### config.mk
export PLATFORM = ihp-sg13g2
export DESIGN_NAME = rtu_prio_arb_flat
export DESIGN_NICKNAME = d
export VERILOG_FILES = /design/src/rtl/rtu_prio_arb_if.sv /design/src/rtl/rtu_prio_arb.sv /design/src/flat_wrapper.sv
export SDC_FILE = /design/constraint.sdc
export NUM_CORES = 1
export LEC_CHECK = 0
export BUFFER_PORTS_ARGS = -buffer_cell sg13g2_buf_2
export CORE_ASPECT_RATIO = 1.25
export CORE_MARGIN = 20
export CORE_UTILIZATION = 55
export CTS_BUF_LIST = sg13g2_buf_8
export DETAILED_ROUTE_END_ITERATION = 16
export PLACE_DENSITY = 0.76
export SLEW_MARGIN = 20
export SYNTH_ARGS = -nofsm -noshare
export SYNTH_HDL_FRONTEND = slang
export SYNTH_SLANG_ARGS = --single-unit
### constraint.sdc
create_clock -name clk -period 4 [get_ports clk]
set_input_delay 0.4 -clock clk [delete_from_list [all_inputs] [get_ports clk]]
set_output_delay 0.4 -clock clk [all_outputs]
set_load 0.005 [all_outputs]
### src/rtl/rtu_prio_arb_if.sv
// Request/grant bundle between a bank of requesters and the rtu_prio_arb arbiter.
// The master side drives the requests and accepts grants; the slave side is the arbiter.
interface rtu_prio_arb_if #(
    parameter int N = 8
);
    localparam int IW = $clog2(N);

    logic [N-1:0]  req;
    logic          rr_en;
    logic          gnt_rdy;
    logic          gnt_vld;
    logic [IW-1:0] gnt_idx;
    logic [N-1:0]  gnt_oh;

    modport master (
        output req,
        output rr_en,
        output gnt_rdy,
        input  gnt_vld,
        input  gnt_idx,
        input  gnt_oh
    );

    modport slave (
        input  req,
        input  rr_en,
        input  gnt_rdy,
        output gnt_vld,
        output gnt_idx,
        output gnt_oh
    );
endinterface

### src/rtl/rtu_prio_arb.sv
// N-input arbiter, fixed-priority or round-robin, with a registered grant that is
// held until the consumer accepts it; accept and re-arbitration happen in one cycle.
module rtu_prio_arb #(
    parameter int N = 8
) (
    input  logic          clk,
    input  logic          rst_b,
    rtu_prio_arb_if.slave bus
);
    localparam int IW = $clog2(N);
    localparam logic [IW:0]   N_W      = (IW+1)'(N);
    localparam logic [IW-1:0] LAST_IDX = IW'(N - 1);

    typedef enum logic [0:0] {
        IDLE  = 1'b0,
        GRANT = 1'b1
    } state_t;

    state_t        state_r;
    state_t        state_nxt_s;
    logic [IW-1:0] ptr_r;
    logic [IW-1:0] ptr_nxt_s;
    logic          gnt_vld_r;
    logic          gnt_vld_nxt_s;
    logic [IW-1:0] gnt_idx_r;
    logic [IW-1:0] gnt_idx_nxt_s;
    logic [N-1:0]  gnt_oh_r;
    logic [N-1:0]  gnt_oh_nxt_s;
    logic          accept_s;
    logic [IW-1:0] start_s;
    logic [IW:0]   win_s;
    logic          win_found_s;
    logic [IW-1:0] win_idx_s;
    logic [N-1:0]  win_oh_s;

    // First set request searching circularly from start; MSB of the result flags a hit.
    function automatic logic [IW:0] pick_winner(input logic [N-1:0] req_v,
                                                input logic [IW-1:0] start_v);
        logic          found_v;
        logic [IW-1:0] idx_v;
        logic [IW:0]   j_v;
        found_v = 1'b0;
        idx_v   = {IW{1'b0}};
        for (int i = 0; i < N; i++) begin
            j_v = {1'b0, start_v} + (IW+1)'(i);
            if (j_v >= N_W) begin
                j_v = j_v - N_W;
            end else begin
                j_v = j_v;
            end
            if (!found_v && req_v[j_v[IW-1:0]]) begin
                found_v = 1'b1;
                idx_v   = j_v[IW-1:0];
            end else begin
                found_v = found_v;
            end
        end
        return {found_v, idx_v};
    endfunction

    // Pointer advance on accept and winner selection using the advanced pointer.
    always_comb begin
        accept_s  = (state_r == GRANT) && bus.gnt_rdy;
        ptr_nxt_s = ptr_r;
        if (accept_s) begin
            ptr_nxt_s = (gnt_idx_r == LAST_IDX) ? {IW{1'b0}} : gnt_idx_r + {{(IW-1){1'b0}}, 1'b1};
        end else begin
            ptr_nxt_s = ptr_r;
        end
        start_s     = bus.rr_en ? ptr_nxt_s : {IW{1'b0}};
        win_s       = pick_winner(bus.req, start_s);
        win_found_s = win_s[IW];
        win_idx_s   = win_s[IW-1:0];
        win_oh_s    = {{(N-1){1'b0}}, 1'b1} << win_idx_s;
    end

    // Next-state and next-output decode; outputs are frozen while a grant waits.
    always_comb begin
        state_nxt_s   = state_r;
        gnt_vld_nxt_s = gnt_vld_r;
        gnt_idx_nxt_s = gnt_idx_r;
        gnt_oh_nxt_s  = gnt_oh_r;
        case (state_r)
            IDLE: begin
                if (win_found_s) begin
                    state_nxt_s   = GRANT;
                    gnt_vld_nxt_s = 1'b1;
                    gnt_idx_nxt_s = win_idx_s;
                    gnt_oh_nxt_s  = win_oh_s;
                end else begin
                    state_nxt_s   = IDLE;
                end
            end
            GRANT: begin
                if (accept_s && win_found_s) begin
                    state_nxt_s   = GRANT;
                    gnt_vld_nxt_s = 1'b1;
                    gnt_idx_nxt_s = win_idx_s;
                    gnt_oh_nxt_s  = win_oh_s;
                end else if (accept_s) begin
                    state_nxt_s   = IDLE;
                    gnt_vld_nxt_s = 1'b0;
                    gnt_oh_nxt_s  = {N{1'b0}};
                end else begin
                    state_nxt_s   = GRANT;
                end
            end
            default: begin
                state_nxt_s   = IDLE;
                gnt_vld_nxt_s = 1'b0;
                gnt_idx_nxt_s = {IW{1'b0}};
                gnt_oh_nxt_s  = {N{1'b0}};
            end
        endcase
    end

    // State, pointer and grant registers.
    always_ff @(posedge clk or negedge rst_b) begin
        if (!rst_b) begin
            state_r   <= IDLE;
            ptr_r     <= {IW{1'b0}};
            gnt_vld_r <= 1'b0;
            gnt_idx_r <= {IW{1'b0}};
            gnt_oh_r  <= {N{1'b0}};
        end else begin
            state_r   <= state_nxt_s;
            ptr_r     <= ptr_nxt_s;
            gnt_vld_r <= gnt_vld_nxt_s;
            gnt_idx_r <= gnt_idx_nxt_s;
            gnt_oh_r  <= gnt_oh_nxt_s;
        end
    end

    assign bus.gnt_vld = gnt_vld_r;
    assign bus.gnt_idx = gnt_idx_r;
    assign bus.gnt_oh  = gnt_oh_r;
endmodule

### src/flat_wrapper.sv
// flat-port wrapper written by rule: the top's interface ports become plain ports
module rtu_prio_arb_flat 
#(
    parameter int N = 8
)
  (clk, rst_b, bus_req, bus_rr_en, bus_gnt_rdy, bus_gnt_vld, bus_gnt_idx, bus_gnt_oh);
  rtu_prio_arb_if #(.N(N)) bus_i ();
  input  logic clk;
  input  logic rst_b;
  input wire logic [$bits(bus_i.req)-1:0] bus_req;
  input wire logic [$bits(bus_i.rr_en)-1:0] bus_rr_en;
  input wire logic [$bits(bus_i.gnt_rdy)-1:0] bus_gnt_rdy;
  output wire logic [$bits(bus_i.gnt_vld)-1:0] bus_gnt_vld;
  output wire logic [$bits(bus_i.gnt_idx)-1:0] bus_gnt_idx;
  output wire logic [$bits(bus_i.gnt_oh)-1:0] bus_gnt_oh;
  assign bus_i.req = bus_req;
  assign bus_i.rr_en = bus_rr_en;
  assign bus_i.gnt_rdy = bus_gnt_rdy;
  assign bus_gnt_vld = bus_i.gnt_vld;
  assign bus_gnt_idx = bus_i.gnt_idx;
  assign bus_gnt_oh = bus_i.gnt_oh;
  rtu_prio_arb #(.N(N)) u_core (.clk(clk), .rst_b(rst_b), .bus(bus_i));
endmodule
==> impl_metrics.ini, run 1 <==
[global_routing]
grt_max_degree = 9
grt_pass1_wl_um = 9619
first_global_vias = 1593
overflow = 0
antenna_found_initial = 0
grt_util_all_layers_pct = 6.427

[route]
post_drt_wl_per_cell_um = 25.22
num_vias = 1666
viasPerCell = 6.942
drt_iter0_drc = 123
firstDrtPassIters = 4
drcViolationCount = 0
wl_um = 6053
ant_nets = 0

[timing]
max_freq_mhz = 377.1
fin_tns_setup_ps = 0
period_minus_slack_ps = 2652
slew_viol_final = 0
hold_violations = 0
slew_headroom_pct = 84.36
skew_ps = 1.022
worst_pin_slew_ps = 392.2
setup_viol = 0
finalCritPeriodShare_pct = 66.29
rsz0062_at_grt = no
drv_fanout = 0

[worst_setup_path]
crit_path_end = u_core.bus.gnt_oh[7]
reg2reg_from = u_core.state_r
crit_start = bus_gnt_rdy
worstReg2RegEnd = u_core.bus.gnt_oh[7]
worst_setup_path_start_kind = primary input
path_max_fanout = 8
reg2reg_depth = 11
crit_arrival_ps = 2660
reg2reg_slack_ps = 1430
crit_type = primary input to flop
end_kind = flop
critPathRequiredTime_ps = 4010

[floorplan]
coreArea_um2 = 5258
dieArea_um2 = 13180
die_w_um = 106.8
start_util_pct = 58.28
ios = 24
fp.dieH_um = 123.5
num_rows = 21
nWellTaps = 0

[clock_network]
cts_setup_buffers = 0
cts_tree = built
clock_latency_ps = 130
htree_levels = 2
cts_resized = 0
cts-root-buf = buf_8
cts_buffers = 5
cts_sinks = 16
clk_pin_slew_ps = 20
clockBufferDepth = 2
cts_hold_buffers = 0

[placed_design]
io_buffers = 23
placed_cell_area_um2 = 3219
gp_congestion = 0.5101
dpl.hpwl_um = 4977

[pwr]
p_leak_uw = 0.1293
p_per_area_nw_per_um2 = 297.7
ir_worst_vdd_mv = 1.988

[cells_and_area]
area_growth_pct = 8.881
nNetsFinal = 254
finalInstanceArea_um2 = 3337
layout-drive-gt1-share_pct = 13.75
antenna_cells = 0
fill_cells = 314

[outcome]
status = finished clean

[synth]
synth_ff_type = dfrbpq_1
synthCells = 212
syn_avg_cell_area_um2 = 14.46
yosysUniqueCellTypes = 33
syn_area_um2 = 3065
yosysWarnings = 1
synth_seq_cells = 16
ys_seq_area_share_pct = 25.58
synth_fp_nets = 224

[job]
drv_cap = 0

[worst_hold_path]
hold_path_class = flop to flop
==> cells in the mapped netlist, types with 4 or more instances <==
| master | number | area [um^2] |
|---|---|---|
| a21o_1 | 6 | 76.20 |
| nand3_1 | 6 | 54.43 |
| nor3_1 | 4 | 36.29 |
| a221oi_1 | 8 | 116.1 |
| or3_1 | 6 | 76.20 |
| buf_1 | 4 | 29.03 |
| o21ai_1 | 22 | 199.6 |
| nor2_1 | 15 | 108.9 |
| mux2_1 | 23 | 417.3 |
| mux4_1 | 6 | 228.6 |
| and2_1 | 5 | 45.36 |
| nand2b_1 | 7 | 63.50 |
| nand4_1 | 7 | 76.20 |
| dfrbpq_1 | 16 | 783.8 |
| inv_1 | 10 | 54.43 |
| xnor2_1 | 4 | 58.06 |
| nand2_1 | 28 | 203.2 |
| a21oi_1 | 13 | 117.9 |
==> report_power, final <==
group	total [uW]	switching (uW)	internal [uW]
clock	131	39.0	91.6
combinational	530	282	247
sequential	333	38.0	295
==> routing by layer <==
| layer | wire length (um) | global-route usage (%) | vias up |
|---|---|---|---|
| Metal5 | 0 | 0 | - |
| Metal4 | 220 | 0.1783 | 0 |
| Metal3 | 2296 | 8.689 | 39 |
| Metal2 | 3537 | 17.79 | 772 |
| Metal1 | - | - | 855 |
==> worst max-delay path, stage by stage <==
cell and delay (ps):
buf_2 90, and2_2 120, mux2_1 290, buf_1 270, mux2_1 240, mux2_1 180, mux2_1 160, or4_1 210
a221oi_1 190, a221oi_1 210, or4_1 240, o21ai_1 80
==> layout make-up <==
type | instances | area, um^2 | area share, %
Timing Repair Buffer | 31 | 266.7 | 7.993
Multi-Input combinational cell | 178 | 2114 | 63.35
Clock buffer | 5 | 117.9 | 3.535
Sequential cell | 16 | 783.8 | 23.49
Inverter | 10 | 54.43 | 1.631
==> cells by family (layout without fill, tap and decap cells) <==
family	Yosys count	after routing	share of synthesized area (%)
simple gates	90	90	26.58
compound gates	52	52	17.82
mux	30	30	21.73
buf+inv	18	46	5.447
flops	16	16	25.58
xor+xnor	6	6	2.842
==> flip-flops by register name, summed over array words and instances, names as in the netlist <==
signal and count:
u_core.bus.gnt_idx 3, u_core.bus.gnt_oh 8, u_core.ptr_r 3, u_core.bus.gnt_vld 1, u_core.state_r 1
==> cells in the final DEF, fill, tap and decap left out, drive strengths merged, types with 6 or more instances in the layout <==
cell type,count
nand3,6
and2,6
o21ai,22
nand4,7
or3,6
a21oi,14
mux2,24
a21o,6
inv,10
mux4,6
buf,36
nand2,29
a221oi,8
nor2,15
nand2b,7
dfrbpq,16
==> per-stage QoR <==
stage               std cells  hold WS (ps)  total power, uW  utilization [%]  worst slack [ps]
global route              240         301.4             1052            63.46              1177
finish                    240         280.9            993.3            63.46              1348
CTS                       240         283.4            990.7            63.46              1348
floorplan                 212         270.2            741.4                -              1830
global placement          235         272.8            849.5            61.21              1279
detailed placement        235         275.6            857.9            61.21              1212
==> worst min path at each step <==
stage	startpoint	to	slack (ps)	depth (start not counted)
final	u_core.bus.gnt_oh[2]	u_core.bus.gnt_oh[2]	280	2
after global routing	u_core.bus.gnt_oh[7]	u_core.bus.gnt_oh[7]	300	2
after CTS	u_core.bus.gnt_oh[0]	u_core.bus.gnt_oh[0]	280	2
after detailed placement	u_core.bus.gnt_oh[5]	u_core.bus.gnt_oh[5]	280	2
after global placement	u_core.bus.gnt_oh[1]	u_core.bus.gnt_oh[1]	270	2
after floorplan	u_core.bus.gnt_oh[0]	u_core.bus.gnt_oh[0]	270	2
Note: power is estimated with default switching activity, not from simulation.
==> run 2, diff against run 1 <==
ABC_AREA = 1   (was unset)
CORE_ASPECT_RATIO = unset   (was 1.25)
PLACE_DENSITY = 0.78   (was 0.76)
clock period = 2.55 ns   (was 4 ns; I/O delays follow)
==> run 2 against run 1 <==
Compared with the run above:
- clock skew is 0.53 ps lower
- critical path type is now flop to flop
- hold slack better by 2.1 ps
- wire length decreased by 22%
- total power rose by 43%
- die area shrank 12%
- cell area decreased by 14%
- clock-buffer cell count unchanged
==> impl_metrics.ini, run 2 <==
[timing]
skew_ps = 0.4941
fin_tns_setup_ps = 0
period_minus_slack_ps = 2205
setup_viol = 0
finalCritPeriodShare_pct = 86.49
worst_pin_slew_ps = 238.7
rsz0062_at_grt = no
drv_fanout = 0
slew_headroom_pct = 90.48
max_freq_mhz = 453.4
hold_violations = 0
slew_viol_final = 0

[pwr]
p_per_area_nw_per_um2 = 497.0
comb_power_share_pct = 50.4
p_int_uw = 866.3
ir_worst_vdd_mv = 3.983
p_switching_uw = 554.9
swShare_pct = 39.04
sequentialPowerShare_pct = 35.0
p_leak_uw = 0.1033
clkPwrFrac_pct = 14.5

[floorplan]
fp.dieH_um = 107.6
die_w_um = 107.6
coreArea_um2 = 4318
num_rows = 17
dieArea_um2 = 11580
nWellTaps = 0
ios = 24
start_util_pct = 58.19

[clock_network]
cts_setup_buffers = 0
cts_resized = 0
cts-root-buf = buf_8
clock_latency_ps = 130
cts_buffers = 5
cts_tree = built
cts_hold_buffers = 0
cts_sinks = 16
htree_levels = 2
clockBufferDepth = 2
clk_pin_slew_ps = 20

[worst_setup_path]
crit_type = flop to flop
end_kind = flop
worst_setup_path_start_kind = flop
critPathRequiredTime_ps = 2570
path_max_fanout = 8
crit_arrival_ps = 2220

[cells_and_area]
layout-drive-gt1-share_pct = 20.55
area_growth_pct = 13.79
multiInputGateArea_um2 = 1542
largest_reg_flops = 8
finalInstanceArea_um2 = 2859
seq_area_um2 = 783.8
fill_cells = 253
antenna_cells = 0
final_cell_mix = 59 x nand2_1, 38 x nand3_1, 23 x buf_2, 21 x nor2_1, 20 x inv_1
nNetsFinal = 267
layout_commonest_cell = nand2_1

[synth]
synth_ff_type = dfrbpq_1
yosys.cell_count.top_type = nand2_1
syn_area_um2 = 2513
synth_commonest_cells = 59 x nand2_1, 38 x nand3_1, 21 x nor2_1
synth_seq_cells = 16
yosysWarnings = 1
yosysUniqueCellTypes = 25
ys_seq_area_share_pct = 31.19
synthCells = 221
synth_top_area_share_pct = 31.19
yosysTopAreaCell = dfrbpq_1
syn_avg_cell_area_um2 = 11.37
synth_fp_nets = 233
ys_top_cells_by_area = dfrbpq_1 31%, nand2_1 17%, nand3_1 14%

[route]
post_drt_wl_per_cell_um = 18.77
num_vias = 1421
drt_iter0_drc = 69
firstDrtPassIters = 4
drcViolationCount = 0
wl_um = 4748
ant_nets = 0
viasPerCell = 5.617

[global_routing]
first_global_vias = 1419
overflow = 0
grt_pass1_wl_um = 8107
grt_max_degree = 9
grt_util_all_layers_pct = 6.298
antenna_found_initial = 0

[placed_design]
io_buffers = 23
dpl.hpwl_um = 3891
gp_congestion = 0.4828
placed_cell_area_um2 = 2742

[outcome]
status = finished clean

[worst_hold_path]
hold_path_class = primary input to asynchronous set/reset pin

[job]
drv_cap = 0
## run 2: changes by cell type in the layout (fill, tap and decap cells not counted), moves of 6 or more
cell      before  now
nand3_1        6   38
nand2_1       28   59
mux2_1        23    0
o21ai_1       22    8
nand2_2        1   12
inv_1         10   20
a221oi_1       8    0
nand4_1        7    0
a21oi_1       13    7
mux4_1         6    0
nor2_1        15   21
or3_1          6    0
## run 2: critical path, cell delays in order, from the launching register on
cell	delay (ps)
dfrbpq_1	190
nand2_2	90
inv_4	60
nand2_2	50
nand2_2	40
nand2_2	120
buf_1	170
nand2_1	60
o21ai_1	100
nand2_1	80
nand3_1	160
a21oi_2	120
nand3_1	210
nor4_2	170
nand2b_2	80
nand2_2	70
inv_4	50
nor2_2	140
nand2_1	90
nand2_1	50
## run 2: layer usage
metal   part of all wire (%)  routed length [um]  track usage, %  up-vias
Metal1                     -                   -               -      788
Metal2                    53                2528           16.51      609
Metal3                    44                2096           9.561       24
Metal4                   2.6                 123               0        0
Metal5                     0                   0               0        -
## run 2: stage by stage
| step | std cells | power, uW | util (%) | setup slack [ps] | hold WS [ps] |
|---|---|---|---|---|---|
| after floorplan | 221 | 1026 | - | 640.6 | 279.1 |
| after global placement | 248 | 1207 | 63.49 | 278.3 | 284.4 |
| after detailed placement | 248 | 1213 | 63.49 | 246.1 | 284.6 |
| after CTS | 253 | 1427 | 66.22 | 338.0 | 278.1 |
| after global routing | 253 | 1548 | 66.22 | 108.1 | 277.7 |
| final | 253 | 1421 | 66.22 | 344.6 | 283.1 |
## run 2: path summary, 6_finish.rpt
kind / from / to / slack, ps / cells after the start
setup / recovery: u_core.state_r / u_core.bus.gnt_oh[6] / 340 / 19
hold / removal: rst_b / u_core.bus.gnt_vld / 280 / 1
setup reg to reg: u_core.state_r / u_core.bus.gnt_oh[6] / 340 / 19
hold reg to reg: u_core.bus.gnt_oh[0] / u_core.bus.gnt_oh[0] / 290 / 2
max in group asynchronous: rst_b / u_core.bus.gnt_oh[1] / 1740 / 3
min in group clk: u_core.bus.gnt_oh[0] / u_core.bus.gnt_oh[0] / 290 / 2
## run 2: kinds of logic after synthesis
family	Yosys count	share of synthesized area [%]
flip-flops	16	31.19
XOR/XNOR	1	0.5776
AND/OR/NAND/NOR	157	53.36
buffers and inverters	28	7.437
AO/OA/AOI/OAI	19	7.435
## run 2: power groups by stage
stage | Clock (uW) | Combinational (uW) | Sequential, uW
after floorplan | 0 | 533 | 493
after global placement | 0 | 708 | 499
after detailed placement | 0 | 714 | 499
after CTS | 210 | 718 | 498
after global routing | 221 | 822 | 504
final | 206 | 717 | 498
## run 2: layout make-up
| type | instances | share of cell area (%) |
|---|---|---|
| multi-input combinational | 177 | 53.93 |
| sequential | 16 | 27.41 |
| timing repair buffer | 29 | 8.820 |
| inverter | 26 | 5.711 |
| clock buffer | 5 | 4.124 |
